[config.mk]
export PLATFORM = asap7
export DESIGN_NAME = pix_wr_stage_flat
export DESIGN_NICKNAME = d
export VERILOG_FILES = /design/src/rtl/pix_wr_pkg.sv /design/src/rtl/pix_wr_if.sv /design/src/rtl/pix_fifo.sv /design/src/rtl/pix_wr_stage.sv /design/src/flat_wrapper.sv
export SDC_FILE = /design/constraint.sdc
export NUM_CORES = 1
export LEC_CHECK = 0
export ABC_AREA = 1
export BUFFER_PORTS_ARGS = -buffer_cell BUFx2_ASAP7_75t_R
export CAP_MARGIN = 20
export CORE_MARGIN = 1
export CORE_UTILIZATION = 30
export CORNER = BC
export CTS_CLUSTER_SIZE = 14
export DETAILED_ROUTE_END_ITERATION = 8
export PLACE_DENSITY = 0.53
export SETUP_SLACK_MARGIN = 15.0
export SLEW_MARGIN = 25
export SYNTH_ARGS = -nofsm -noshare
export SYNTH_HDL_FRONTEND = slang
export SYNTH_SLANG_ARGS = --single-unit
export TNS_END_PERCENT = 5
[constraint.sdc]
# times in ps, capacitances in fF
create_clock -name CLOCK_125_p -period 336 [get_ports CLOCK_125_p]
set_clock_uncertainty 15 [all_clocks]
set_input_delay 67.2 -clock CLOCK_125_p [delete_from_list [all_inputs] [get_ports CLOCK_125_p]]
set_output_delay 67.2 -clock CLOCK_125_p [all_outputs]
set_load 0.5 [all_outputs]
[src/rtl/pix_wr_pkg.sv]
// rtl/pix_wr_pkg.sv - shared state encoding, pad constant and width helper for the pixel write stage
package pix_wr_pkg;

  typedef enum logic [1:0] {
    ST_IDLE    = 2'd0,
    ST_CAPTURE = 2'd1,
    ST_DRAIN   = 2'd2
  } wr_state_t;

  // Upper byte of every 32-bit memory word; pixels are 24-bit RGB.
  localparam logic [7:0] PIX_PAD = 8'h00;

  // Occupancy counter width: one more bit than a pointer so "full" is representable.
  function automatic int level_w(input int depth);
    return $clog2(depth) + 1;
  endfunction

endpackage

[src/rtl/pix_wr_if.sv]
// rtl/pix_wr_if.sv - pixel-in / word-write-out bus bundle for the write stage
interface pix_wr_if #(
  parameter int ADDR_W = 24
);
  logic [23:0]       pix_data;
  logic              pix_valid;
  logic              pix_sof;
  logic              wr_rdy;
  logic              wr_en;
  logic [ADDR_W-1:0] wr_addr;
  logic [31:0]       wr_data;

  // Source side: pixel producer plus memory-ready feedback.
  modport master (
    output pix_data, pix_valid, pix_sof, wr_rdy,
    input  wr_en, wr_addr, wr_data
  );

  // Write-stage side.
  modport slave (
    input  pix_data, pix_valid, pix_sof, wr_rdy,
    output wr_en, wr_addr, wr_data
  );
endinterface

[src/rtl/pix_fifo.sv]
// rtl/pix_fifo.sv - register-based single-clock FIFO, head visible combinationally
module pix_fifo
  import pix_wr_pkg::*;
#(
  parameter int WIDTH = 48,
  parameter int DEPTH = 16
) (
  input  logic                      CLOCK_125_p,
  input  logic                      reset,
  input  logic                      push,
  input  logic [WIDTH-1:0]          din,
  input  logic                      pop,
  output logic [WIDTH-1:0]          dout,
  output logic [level_w(DEPTH)-1:0] level,
  output logic                      full,
  output logic                      empty
);
  localparam int PTR_W = $clog2(DEPTH);
  localparam int LVL_W = level_w(DEPTH);

  logic [WIDTH-1:0] mem [DEPTH];
  logic [PTR_W-1:0] wr_ptr;
  logic [PTR_W-1:0] rd_ptr;
  logic [LVL_W-1:0] count;
  logic             do_push;
  logic             do_pop;

  assign empty   = (count == '0);
  assign full    = (count == LVL_W'(DEPTH));
  assign do_pop  = pop && !empty;
  // A full FIFO still takes a push when the head leaves in the same cycle.
  assign do_push = push && (!full || do_pop);
  assign dout    = mem[rd_ptr];
  assign level   = count;

  // Storage array: data only, no reset needed since count gates every read.
  always_ff @(posedge CLOCK_125_p) begin
    if (do_push) mem[wr_ptr] <= din;
  end

  // Pointers wrap naturally at the power-of-two depth; count tracks occupancy.
  always_ff @(posedge CLOCK_125_p or negedge reset) begin
    if (!reset) begin
      wr_ptr <= '0;
      rd_ptr <= '0;
      count  <= '0;
    end else begin
      if (do_push) wr_ptr <= wr_ptr + 1'b1;
      if (do_pop)  rd_ptr <= rd_ptr + 1'b1;
      case ({do_push, do_pop})
        2'b10:   count <= count + 1'b1;
        2'b01:   count <= count - 1'b1;
        default: count <= count;
      endcase
    end
  end

endmodule

[src/rtl/pix_wr_stage.sv]
// rtl/pix_wr_stage.sv - frame pixel capture, address assignment and buffered word writes
module pix_wr_stage
  import pix_wr_pkg::*;
#(
  parameter int                FRAME_PIX  = 307200,
  parameter int                ADDR_W     = 24,
  parameter logic [ADDR_W-1:0] BASE_ADDR  = '0,
  parameter int                FIFO_DEPTH = 16
) (
  input  logic                           CLOCK_125_p,
  input  logic                           reset,
  pix_wr_if.slave                        bus,
  output logic                           busy,
  output logic                           frame_done,
  output logic                           overflow,
  output logic                           sync_err,
  output logic [level_w(FIFO_DEPTH)-1:0] fifo_level
);
  localparam int CNT_W = (FRAME_PIX > 1) ? $clog2(FRAME_PIX) : 1;
  localparam int ENT_W = ADDR_W + 24;
  localparam logic [CNT_W-1:0] LAST_IDX = CNT_W'(FRAME_PIX - 1);

  wr_state_t        state_q, state_d;
  logic [CNT_W-1:0] pix_idx_q, pix_idx_d;
  logic [CNT_W-1:0] push_idx;
  logic             push_req;
  logic             push_ok;
  logic             drop;
  logic             sync_hit;
  logic             pop;
  logic             fifo_full;
  logic             fifo_empty;
  logic [ENT_W-1:0] fifo_din;
  logic [ENT_W-1:0] fifo_dout;

  assign busy     = (state_q != ST_IDLE);
  assign pop      = !fifo_empty && bus.wr_rdy;
  assign push_ok  = push_req && (!fifo_full || pop);
  // Dropped pixels still consume an index so later pixels keep their addresses.
  assign drop     = push_req && !push_ok;
  assign fifo_din = {BASE_ADDR + ADDR_W'(push_idx), bus.pix_data};

  pix_fifo #(
    .WIDTH (ENT_W),
    .DEPTH (FIFO_DEPTH)
  ) u_fifo (
    .CLOCK_125_p (CLOCK_125_p),
    .reset       (reset),
    .push        (push_ok),
    .din         (fifo_din),
    .pop         (pop),
    .dout        (fifo_dout),
    .level       (fifo_level),
    .full        (fifo_full),
    .empty       (fifo_empty)
  );

  // Frame FSM: decide whether this pixel is captured, at which index, and the next phase.
  always_comb begin
    state_d    = state_q;
    pix_idx_d  = pix_idx_q;
    push_idx   = pix_idx_q;
    push_req   = 1'b0;
    sync_hit   = 1'b0;
    frame_done = 1'b0;
    unique case (state_q)
      ST_IDLE: begin
        if (bus.pix_valid && bus.pix_sof) begin
          push_req = 1'b1;
          push_idx = '0;
        end
      end
      ST_CAPTURE: begin
        if (bus.pix_valid) begin
          push_req = 1'b1;
          if (bus.pix_sof) begin
            sync_hit = 1'b1;
            push_idx = '0;
          end
        end
      end
      ST_DRAIN: begin
        if (fifo_empty && !bus.wr_en) begin
          frame_done = 1'b1;
          state_d    = ST_IDLE;
        end
      end
      default: state_d = ST_IDLE;
    endcase
    if (push_req) begin
      if (push_idx == LAST_IDX) begin
        state_d   = ST_DRAIN;
        pix_idx_d = '0;
      end else begin
        state_d   = ST_CAPTURE;
        pix_idx_d = push_idx + 1'b1;
      end
    end
  end

  // State and pixel counter registers.
  always_ff @(posedge CLOCK_125_p or negedge reset) begin
    if (!reset) begin
      state_q   <= ST_IDLE;
      pix_idx_q <= '0;
    end else begin
      state_q   <= state_d;
      pix_idx_q <= pix_idx_d;
    end
  end

  // Sticky error flags, cleared only by reset.
  always_ff @(posedge CLOCK_125_p or negedge reset) begin
    if (!reset) begin
      overflow <= 1'b0;
      sync_err <= 1'b0;
    end else begin
      if (drop)     overflow <= 1'b1;
      if (sync_hit) sync_err <= 1'b1;
    end
  end

  // Write port: register the FIFO head on a pop; address/data hold between strobes.
  always_ff @(posedge CLOCK_125_p or negedge reset) begin
    if (!reset) begin
      bus.wr_en   <= 1'b0;
      bus.wr_addr <= '0;
      bus.wr_data <= '0;
    end else begin
      bus.wr_en <= pop;
      if (pop) begin
        bus.wr_addr <= fifo_dout[ENT_W-1:24];
        bus.wr_data <= {PIX_PAD, fifo_dout[23:0]};
      end
    end
  end

endmodule

[src/flat_wrapper.sv]
// flat-port wrapper written by rule: the top's interface ports become plain ports
module pix_wr_stage_flat import pix_wr_pkg::*;
#(
  parameter int                FRAME_PIX  = 307200,
  parameter int                ADDR_W     = 24,
  parameter logic [ADDR_W-1:0] BASE_ADDR  = '0,
  parameter int                FIFO_DEPTH = 16
)
  (CLOCK_125_p, reset, busy, frame_done, overflow, sync_err, fifo_level, bus_pix_data, bus_pix_valid, bus_pix_sof, bus_wr_rdy, bus_wr_en, bus_wr_addr, bus_wr_data);
  pix_wr_if #(.ADDR_W(ADDR_W)) bus_i ();
  input  logic CLOCK_125_p;
  input  logic reset;
  output logic busy;
  output logic frame_done;
  output logic overflow;
  output logic sync_err;
  output logic [level_w(FIFO_DEPTH)-1:0] fifo_level;
  input wire logic [$bits(bus_i.pix_data)-1:0] bus_pix_data;
  input wire logic [$bits(bus_i.pix_valid)-1:0] bus_pix_valid;
  input wire logic [$bits(bus_i.pix_sof)-1:0] bus_pix_sof;
  input wire logic [$bits(bus_i.wr_rdy)-1:0] bus_wr_rdy;
  output wire logic [$bits(bus_i.wr_en)-1:0] bus_wr_en;
  output wire logic [$bits(bus_i.wr_addr)-1:0] bus_wr_addr;
  output wire logic [$bits(bus_i.wr_data)-1:0] bus_wr_data;
  assign bus_i.pix_data = bus_pix_data;
  assign bus_i.pix_valid = bus_pix_valid;
  assign bus_i.pix_sof = bus_pix_sof;
  assign bus_i.wr_rdy = bus_wr_rdy;
  assign bus_wr_en = bus_i.wr_en;
  assign bus_wr_addr = bus_i.wr_addr;
  assign bus_wr_data = bus_i.wr_data;
  pix_wr_stage #(.FRAME_PIX(FRAME_PIX), .ADDR_W(ADDR_W), .BASE_ADDR(BASE_ADDR), .FIFO_DEPTH(FIFO_DEPTH)) u_core (.CLOCK_125_p(CLOCK_125_p), .reset(reset), .bus(bus_i), .busy(busy), .frame_done(frame_done), .overflow(overflow), .sync_err(sync_err), .fifo_level(fifo_level));
endmodule
==> results of run 1 <==
[cell type report]
class / instances / area [sq um] / area share
multi-input combinational: 2464 / 251 / 0.442
sequential: 768 / 231 / 0.407
timing repair buffer: 305 / 29.5 / 0.0520
clock buffer: 93 / 21.2 / 0.0374
inverter: 419 / 18.5 / 0.0326
tap: 388 / 11.3 / 0.0199
tie: 93 / 4.07 / 0.00717
clock inverter: 2 / 0.875 / 0.00154
[worst max-delay path: cells and delay by family (launching register included)]
| kind | cells | cell delay, ps |
|---|---|---|
| and+or+nand+nor | 4 | 93 |
| DFF | 1 | 53 |
| AOI/OAI and AO/OA | 2 | 41 |
| buffers and inverters | 2 | 40 |
[through the flow]
stage               std cells  hold slack (ps)  setup WS [ps]  total power, uW
floorplan                4107             20.9           74.0            14400
global placement         4375             24.9           19.2            15700
detailed placement       4375             23.8           17.0            15700
CTS                      4525          0.00987           26.3            18800
global route             4532             5.03           15.7            19400
finish                   4532             10.7           18.0            18800
[synth_stat cells (4+ instances only)]
| cell type | number |
|---|---|
| DFFHQNx1 | 688 |
| AO21x1 | 604 |
| NAND2x1 | 477 |
| OAI21x1 | 471 |
| INVx1 | 415 |
| OA21x2 | 415 |
| BUFx2 | 261 |
| NOR2x1 | 177 |
| AO221x1 | 104 |
| AOI21x1 | 97 |
| DFFASRHQNx1 | 80 |
| BUFx3 | 65 |
| BUFx6f | 26 |
| XOR2x2 | 18 |
| NAND2x2 | 17 |
| AOI221x1 | 15 |
| AND2x2 | 10 |
| NAND3x1 | 10 |
| AOI22x1 | 9 |
| AND3x1 | 8 |
| BUFx4f | 6 |
| OA211x2 | 6 |
| NOR2x2 | 5 |
| AND4x1 | 4 |
| INVx2 | 4 |
[cells by family after synthesis]
logic type | Yosys count | synth area share
AOI/OAI and AO/OA | 1722 | 0.343
xor gates and xnor gates | 18 | 0.00545
buffers and inverters | 782 | 0.0914
adders and majority gates | 1 | 0.000385
DFF | 768 | 0.436
other | 2 | 0.000165
and+or+nand+nor | 723 | 0.124
[where the power goes]
part           internal (uW)  switching (uW)
Sequential              6290             885
Combinational           3990            4520
Clock                   1760            1370
[per-layer routing]
metal  track usage  up-vias  routed length [microns]
M1               -    13400                        -
M6               0        0                        3
M5         0.00961        2                      191
M2           0.220    21500                     6230
M7               0        -                        0
M4          0.0174      172                     1150
M3           0.179     1726                     7050
[registers in the layout (all words and copies together), names as in the netlist, 2 cells and up]
signal / count
u_core.bus.wr_data: 24
u_core.bus.wr_addr: 19
u_core.u_fifo.mem: 688
u_core.pix_idx_q: 19
u_core.u_fifo.rd_ptr: 4
u_core.state_q: 2
u_core.u_fifo.wr_ptr: 4
u_core.u_fifo.level: 5
[how the worst max path moves through the flow]
stage	from	end	slack, ps	cells after the start
after floorplan	bus_pix_sof	u_core.pix_idx_q[14]	74	10
after global placement	bus_pix_sof	u_core.u_fifo.mem[7][13]	19	11
after detailed placement	bus_pix_sof	u_core.u_fifo.mem[7][14]	17	11
after CTS	u_core.state_q[1]	u_core.u_fifo.mem[8][22]	26	9
after global routing	u_core.state_q[1]	u_core.u_fifo.mem[10][20]	16	9
final	u_core.u_fifo.level[2]	u_core.u_fifo.mem[9][20]	18	8
[timing repair]
action / in CTS / in global routing
hold endpoints to repair: 134 / 0
endpoints found under the setup margin: 0 / 21
setup buffers: 0 / 7
hold buffers: 55 / 0
gates resized for setup: 0 / 2
==> run summary, run 1 <==
# rows - 155
Max transition margin - 0.482
Vias - 36800
Vias in the first global route - 31700
Finished Cell Area - 568 sq um
Area leader, netlist - DFFHQNx1
Cell chain of the critical path - NAND2x2, OR4x2, NAND2x2, INVx2, AND3x4, BUFx10, AO21x1, OAI21x1
Outcome - completed
Ranking of synthesized cells by area - DFFHQNx1 (38%), OAI21x1 (10%), AO21x1 (10%), OA21x2 (8.0%), NAND2x1 (7.9%)
Post-DP HPWL - 9120 microns
CP Data Required Time - 387 ps
CP Class - reg -> reg
Commonest non-fill, non-tap cell in the layout - DFFHQNx1
Setup Viol. Count Final - 0
Most frequent cells in the layout - DFFHQNx1 (688), AO21x1 (604), NAND2x1 (474), OAI21x1 (471), OA21x2 (415)
Maxcap violations - 0
Vias per cell - 8.13
Cell mode on critical path - NAND2x2
Leak pwr - 0.317 uW
Clock Latency Late Sink - 86 ps
DR pass1 iterations - 6
Hold path endpoint - u_core.u_fifo.mem[12][15]
Synth Register Bits - 768
Reg2Reg Setup Slack - 18 ps
Number of DRC markers in iteration 0 - 658
Worst Max-Slew Pin Slew - 166 ps
CTS tree - built
Hold path startpoint - bus_pix_data[15]
WHS Path Cells - 4
PortBufs - 81
Layout cell share with drive strength beyond 1 - 0.216
Filler Cell Count - 8088
Die X - 44.0 microns
R2R Path Start - u_core.u_fifo.level[2]
CTS buffer count - 60
Layout area overhead - 7.09%
Syn Inst Count - 4016
Clock buffer depth - 3
Remaining global-route overflow - 0
Core area - 0.00176 sq mm
Post-synth top area share - 0.379
Peak supply drop - 11.6 mV
Tmin final - 318 ps
Startpoint Class - flop
Slowest-stage cell, CP - DFFASRHQNx1
Ys flop type - DFFHQNx1
Final Core Density - 0.323
Root Buffer - BUFx8
Routability congestion estimate - 0.550
Worst stage delay on the critical path - 53 ps
Clock sinks - 768
Fmax - 3140 MHz
WL final - 14600 microns
Power Dens Cells - 33100 mW/mm^2
First-pass GRT wire length - 20800 microns
Syn avg cell area - 0.132 sq um
Final period util - 0.946
Arrival @ worst endpoint - 369 ps
Final Hold Viols - 0
H-tree levels - 2
CP max FO - 70
Antenna viol nets, final - 0
DRC errors left - 0
Post-synthesis async set-or-reset flop share - 0.104
Die H - 44.0 microns
Worst Hold Class - in -> reg
Crit end category - flop
I/O Pins - 95
Fin. max-slew vios - 0
Reg-to-reg endpoint - u_core.u_fifo.mem[9][20]
Avg WL per Cell - 3.23 microns
Yosys warnings - 2
Clk slew on worst S/H paths - 12 ps
Setup TNS - 0 ps
Diodes inserted - 0
Nets - 4141
Die footprint - 0.00194 sq mm
Yosys cell types - 38
Largest net degree at the start of global routing - 97
Sequential element share of the synthesized area - 0.436
Cell Area, Synth - 530 sq um
R2R depth - 8
Unrepaired setup endpoints after global routing - no
Starting density of the core - 0.302
Placed Instance Area - 541 sq um
Total GRT Usage - 0.0878
(Power assumes the default switching activity.)
==> inputs of run 2 (changes only) <==
--- a/config.mk
+++ b/config.mk
@@ -13,6 +13,7 @@
 export CORNER = BC
 export CTS_CLUSTER_SIZE = 14
 export DETAILED_ROUTE_END_ITERATION = 8
+export HOLD_SLACK_MARGIN = 10.0
 export PLACE_DENSITY = 0.53
 export SETUP_SLACK_MARGIN = 15.0
 export SLEW_MARGIN = 25
==> constraint.sdc (replaced) <==
# times in ps, capacitances in fF
create_clock -name CLOCK_125_p -period 380 [get_ports CLOCK_125_p]
set_clock_uncertainty 15 [all_clocks]
set_input_delay 76 -clock CLOCK_125_p [delete_from_list [all_inputs] [get_ports CLOCK_125_p]]
set_output_delay 76 -clock CLOCK_125_p [all_outputs]
set_load 0.5 [all_outputs]
==> run 2 against run 1 <==
Effect of this change:
- final area down 0.50%
- clock power fell by 11%
- die area unchanged
- sequential power fell by 11%
- combinational power shrank 12%
- largest cell class unchanged
==> run summary, run 2 (synthesized netlist as in run 1, its figures left out) <==
Root Buffer - BUFx8 (unchanged)
Most flop-heavy register - u_core.u_fifo.mem (unchanged)
# rows - 155 (unchanged)
Remaining global-route overflow - 0 (unchanged)
Most frequent cells in the layout - DFFHQNx1 (688), AO21x1 (604), NAND2x1 (474), OAI21x1 (471), OA21x2 (415) (unchanged)
Reg2Reg Setup Slack - 20 ps (was 18 ps)
Avg WL per Cell - 3.24 microns (was 3.23 microns)
Clock sinks - 768 (unchanged)
Hold path endpoint - u_core.u_fifo.mem[5][17] (was u_core.u_fifo.mem[12][15])
R2R Path Start - u_core.u_fifo.level[4] (was u_core.u_fifo.level[2])
Post-CTS setup buffer count - 0 (unchanged)
Diodes inserted - 0 (unchanged)
Vias in the first global route - 31400 (was 31700)
Starting density of the core - 0.302 (unchanged)
Die X - 44.0 microns (unchanged)
CTS tree - built (unchanged)
Number of DRC markers in iteration 0 - 802 (was 658)
Clock buffer depth - 3 (unchanged)
First-pass GRT wire length - 20800 microns (about the same)
Core area - 0.00176 sq mm (unchanged)
Final period util - 0.947 (was 0.946)
Antenna viol nets, final - 0 (unchanged)
Post-DP HPWL - 8880 microns (was 9120 microns)
DR pass1 iterations - 4 (was 6)
DRC errors left - 0 (unchanged)
Commonest non-fill, non-tap cell in the layout - DFFHQNx1 (unchanged)
CP Data Required Time - 434 ps (was 387 ps)
M2 Routed Length - 6270 microns (was 6230 microns)
Die footprint - 0.00194 sq mm (unchanged)
Largest registers - u_core.u_fifo.mem (688), u_core.bus.wr_data (24) (unchanged)
Worst Hold Class - in -> reg (unchanged)
Fmax - 2780 MHz (was 3140 MHz)
Power Dens Cells - 29500 mW/mm^2 (was 33100 mW/mm^2)
Final Hold Viols - 0 (unchanged)
Routability congestion estimate - 0.548 (was 0.550)
Nets - 4115 (was 4141)
Maxcap violations - 0 (unchanged)
CP Class - reg -> reg (unchanged)
M4 WL - 1130 microns (was 1150 microns)
Layout area overhead - 6.55% (was 7.09%)
Clk slew on worst S/H paths - 12 ps (about the same)
Filler Cell Count - 7959 (was 8088)
Setup Viol. Count Final - 0 (unchanged)
Clock Latency Late Sink - 89 ps (was 86 ps)
Layout cell share with drive strength beyond 1 - 0.211 (was 0.216)
CP max FO - 75 (was 70)
Tmin final - 360 ps (was 318 ps)
Unrepaired setup endpoints after global routing - no (unchanged)
Max transition margin - 0.316 (was 0.482)
Setup TNS - 0 ps (unchanged)
Arrival @ worst endpoint - 413 ps (was 369 ps)
Finished Cell Area - 565 sq um (was 568 sq um)
Worst Max-Slew Pin Slew - 219 ps (was 166 ps)
Hold path startpoint - bus_pix_data[17] (was bus_pix_data[15])
Vias - 36600 (was 36800)
R2R depth - 7 (was 8)
Outcome - completed (unchanged)
Startpoint Class - flop (unchanged)
WHS Path Cells - 4 (unchanged)
Max reg flops - 688 (unchanged)
CTS buffer count - 60 (unchanged)
Fin. max-slew vios - 0 (unchanged)
Reg-to-reg endpoint - u_core.u_fifo.mem[8][37] (was u_core.u_fifo.mem[9][20])
PortBufs - 81 (unchanged)
H-tree levels - 2 (unchanged)
Largest net degree at the start of global routing - 107 (was 97)
Peak supply drop - 16.4 mV (was 11.6 mV)
Crit end category - flop (unchanged)
M3 wire length - 7020 microns (was 7050 microns)
WL final - 14600 microns (about the same)
I/O Pins - 95 (unchanged)
Placed Instance Area - 538 sq um (was 541 sq um)
Total GRT Usage - 0.0879 (was 0.0878)
Vias per cell - 8.12 (was 8.13)
Leak pwr - 0.312 uW (was 0.317 uW)
Die H - 44.0 microns (unchanged)
[run 2: changes by cell type in the layout (fill, tap and decap cells not counted), sizes merged]
cell	before	now
BUF	398	372
CKINVDC	2	3
[run 2: worst max-delay path by stage]
stage | startpoint | endpoint | slack, ps
6_report | u_core.u_fifo.level[4] | u_core.u_fifo.mem[8][37] | 20
4_1_cts | u_core.u_fifo.rd_ptr[0] | u_core.bus.wr_data[3] | 42
3_5_place_dp | bus_pix_sof | u_core.u_fifo.mem[2][42] | 32
5_1_grt | u_core.u_fifo.level[2] | u_core.u_fifo.mem[8][0] | 20
2_1_floorplan | bus_pix_sof | u_core.pix_idx_q[14] | 109
3_3_place_gp | bus_pix_sof | u_core.u_fifo.mem[2][42] | 34
[run 2: layer usage]
layer,vias up,part of all wire,GRT usage
M1,13400,-,-
M6,0,0,0
M4,177,0.077,0.0175
M2,21300,0.43,0.222
M3,1714,0.48,0.177
M7,-,0,0
M5,0,0.014,0.0101
[run 2: cell type report]
type                       instances  area [sq um]  area share
multi-input combinational       2464           251       0.445
sequential                       768           231       0.409
timing repair buffer             279          26.2      0.0463
clock buffer                      93          21.0      0.0371
inverter                         419          18.5      0.0328
tap                              388          11.3      0.0200
tie                               93          4.07     0.00720
clock inverter                     3          1.66     0.00294
[run 2: critical path: stages (launching register included)]
cell,delay [ps]
DFFASRHQNx1,62
OR4x2,50
NAND2x2,21
INVx2,13
AND3x4,28
BUFx6f,26
AO21x1,45
OAI21x1,7
[run 2: timing repair]
item | in CTS | in global routing
gates resized for setup | 0 | 0
hold buffers | 63 | 0
endpoints found under the hold margin | 151 | 0
setup endpoints to repair | 0 | 0
[run 2: metrics by stage]
step           power (uW)  setup WS (ps)   util  hold slack (ps)  instances
5_1_grt             17200           20.1  0.322             13.2       4507
3_3_place_gp        13900           33.7  0.306             23.2       4348
6_report            16700           20.2  0.322             19.8       4507
4_1_cts             16700           41.8  0.322             10.3       4507
2_1_floorplan       12800            109      -             20.9       4107
3_5_place_dp        13900           32.4  0.306             23.0       4348
[run 2: report_power, final]
group          switching (uW)  internal (uW)  total (uW)
registers                 798           5560        6360
clock network            1230           1560        2790
logic                    3970           3530        7510
==> inputs of run 3 (changes only) <==
--- a/config.mk
+++ b/config.mk
@@ -6,7 +6,7 @@
 export NUM_CORES = 1
 export LEC_CHECK = 0
 export ABC_AREA = 1
-export BUFFER_PORTS_ARGS = -buffer_cell BUFx2_ASAP7_75t_R
+export BUFFER_PORTS_ARGS = -buffer_cell BUFx4_ASAP7_75t_R
 export CAP_MARGIN = 20
 export CORE_MARGIN = 1
 export CORE_UTILIZATION = 30
==> run 3 against run 2 <==
Effect of this change:
- critical path depth up 3
- wire length up 0.89%
- die area did not move
- largest power group unchanged
- sequential power is essentially flat
- first-iteration DRC count is 14% lower
- flip-flop and latch count unchanged
- total power increased by 0.29%
- global-route usage rose by 0.098 points
- hold slack improved by 3.0 ps
- utilization up 0.12 points
==> run summary, run 3 (synthesized netlist as in run 1, its figures left out) <==
Outcome - completed (unchanged)
Vias in the first global route - 31600 (was 31400)
WHS Path Cells - 1 (was 4)
Largest registers - u_core.u_fifo.mem (688), u_core.bus.wr_data (24) (unchanged)
Final Hold Viols - 0 (unchanged)
M3 wire length - 7120 microns (was 7020 microns)
Final Core Density - 0.323 (was 0.322)
Post-placement cell count - 4344 (was 4348)
Remaining global-route overflow - 0 (unchanged)
M4 WL - 1030 microns (was 1130 microns)
Vias per cell - 8.11 (was 8.12)
Antenna viol nets, final - 0 (unchanged)
Core area - 0.00176 sq mm (unchanged)
Final period util - 0.949 (was 0.947)
Setup Viol. Count Final - 0 (unchanged)
Clock Latency Late Sink - 86 ps (was 89 ps)
Hold Slack - 22.8 ps (was 19.8 ps)
M2 Routed Length - 6380 microns (was 6270 microns)
Most flop-heavy register - u_core.u_fifo.mem (unchanged)
Peak supply drop - 15.6 mV (was 16.4 mV)
Layout cell share with drive strength beyond 1 - 0.210 (was 0.211)
Reg-to-reg endpoint - u_core.u_fifo.mem[11][2] (was u_core.u_fifo.mem[8][37])
Diodes inserted - 0 (unchanged)
Power Dens Cells - 29500 mW/mm^2 (about the same)
Vias - 36500 (was 36600)
Die footprint - 0.00194 sq mm (unchanged)
Worst stage delay on the critical path - 61 ps (was 62 ps)
PortBufs - 81 (unchanged)
Die X - 44.0 microns (unchanged)
H-tree levels - 2 (unchanged)
Maxcap violations - 0 (unchanged)
Largest net degree at the start of global routing - 110 (was 107)
Layout area overhead - 6.95% (was 6.55%)
Hold path endpoint - u_core.overflow (was u_core.u_fifo.mem[5][17])
Post-route insts no fill - 4500 (was 4507)
CTS tree - built (unchanged)
Most frequent cells in the layout - DFFHQNx1 (688), AO21x1 (604), NAND2x1 (474), OAI21x1 (471), OA21x2 (415) (unchanged)
Fin. max-slew vios - 0 (unchanged)
Post-DP HPWL - 8890 microns (was 8880 microns)
Unrepaired setup endpoints after global routing - no (unchanged)
Max reg flops - 688 (unchanged)
R2R Path Start - u_core.state_q[1] (was u_core.u_fifo.level[4])
CP Class - reg -> reg (unchanged)
First-pass GRT wire length - 21000 microns (was 20800 microns)
Tmin final - 361 ps (was 360 ps)
Clock sinks - 768 (unchanged)
Worst Max-Slew Pin Slew - 207 ps (was 219 ps)
Final setup margin - 19.2 ps (was 20.2 ps)
Crit end category - flop (unchanged)
Avg WL per Cell - 3.28 microns (was 3.24 microns)
Die H - 44.0 microns (unchanged)
DRC errors left - 0 (unchanged)
WL final - 14700 microns (was 14600 microns)
Fmax - 2770 MHz (was 2780 MHz)
Leak pwr - 0.316 uW (was 0.312 uW)
Clock buffer depth - 3 (unchanged)
Arrival @ worst endpoint - 411 ps (was 413 ps)
Slowest-stage cell, CP - DFFASRHQNx1 (unchanged)
Max transition margin - 0.353 (was 0.316)
I/O Pins - 95 (unchanged)
CTS buffer count - 60 (unchanged)
# rows - 155 (unchanged)
Commonest non-fill, non-tap cell in the layout - DFFHQNx1 (unchanged)
Worst slack at placement - 33.6 ps (was 32.4 ps)
Routability congestion estimate - 0.546 (was 0.548)
Nets - 4108 (was 4115)
Cell chain of the critical path - NAND2x2, AO21x2, INVx2, NAND2x2, INVx2, AND3x4, BUFx6f, BUFx12f, AO21x1, OAI21x1 (was OR4x2, NAND2x2, INVx2, AND3x4, BUFx6f, AO21x1, OAI21x1)
Total GRT Usage - 0.0889 (was 0.0879)
Starting density of the core - 0.302 (unchanged)
Worst Hold Class - reg -> reg (was in -> reg)
Setup TNS - 0 ps (unchanged)
Clk slew on worst S/H paths - 11 ps (was 12 ps)
Root Buffer - BUFx8 (unchanged)
Number of DRC markers in iteration 0 - 692 (was 802)
CP Data Required Time - 430 ps (was 434 ps)
CP max FO - 61 (was 75)
Startpoint Class - flop (unchanged)
Reg2Reg Setup Slack - 19 ps (was 20 ps)
Hold path startpoint - u_core.overflow (was bus_pix_data[17])
DR pass1 iterations - 6 (was 4)
R2R depth - 10 (was 7)
## run 3: changes by cell type in the layout (fill, tap and decap cells not counted)
| cell | change |
|---|---|
| BUFx12f | +1 |
| BUFx16f | +2 |
| BUFx2 | -88 |
| BUFx3 | -6 |
| BUFx4 | +81 |
| BUFx4f | -1 |
| BUFx6f | +5 |
| CKINVDCx12 | +1 |
| CKINVDCx20 | -2 |
## run 3: routing by layer
metal,vias up,track usage,share of wire
M3,1710,0.181,0.48
M1,13300,-,-
M7,-,0,0
M2,21300,0.227,0.43
M4,178,0.0123,0.070
M5,0,0.0106,0.015
M6,0,0,0
## run 3: cell type report
class | count | area [sq um]
Clock buffer | 94 | 21.2
Clock inverter | 2 | 0.933
Fill cell | 8003 | 1190
Inverter | 419 | 18.5
Multi-Input combinational cell | 2464 | 251
Sequential cell | 768 | 231
Tap cell | 388 | 11.3
Tie cell | 93 | 4.07
Timing Repair Buffer | 272 | 28.7
## run 3: how the worst max path moves through the flow
stage               slack, ps                    from                        end  depth (start not counted)
floorplan                 109             bus_pix_sof       u_core.pix_idx_q[14]                         10
global placement           33             bus_pix_sof  u_core.u_fifo.mem[11][10]                         11
detailed placement         34             bus_pix_sof  u_core.u_fifo.mem[11][10]                         11
CTS                        49  u_core.u_fifo.level[2]  u_core.u_fifo.mem[10][22]                          9
global route               16       u_core.state_q[1]   u_core.u_fifo.mem[11][2]                         10
finish                     19       u_core.state_q[1]   u_core.u_fifo.mem[11][2]                         10
## run 3: timing repair
action,in CTS,in global routing
setup buffers,0,4
hold endpoints to repair,145,1
resized for setup,0,1
hold buffers,53,2
endpoints found under the setup margin,0,10
## run 3: per-stage QoR
| step | area, sq um | power [uW] |
|---|---|---|
| 3_5_place_dp | 540 | 14000 |
| 6_report | 567 | 16700 |
| 5_1_grt | 567 | 17200 |
| 3_3_place_gp | 540 | 14000 |
| 4_1_cts | 566 | 16700 |
| 2_1_floorplan | 534 | 12800 |
## run 3: power by group
group / internal (uW) / total (uW) / switching, uW
Sequential: 5560 / 6340 / 779
Clock: 1560 / 2760 / 1210
Combinational: 3600 / 7600 / 4000
## run 3: critical path: cells and delay by family, from the launching register on
| kind | cells | cell delay (ps) |
|---|---|---|
| flops | 1 | 61 |
| compound gates | 3 | 44 |
| buf+inv | 4 | 86 |
| simple gates | 3 | 74 |
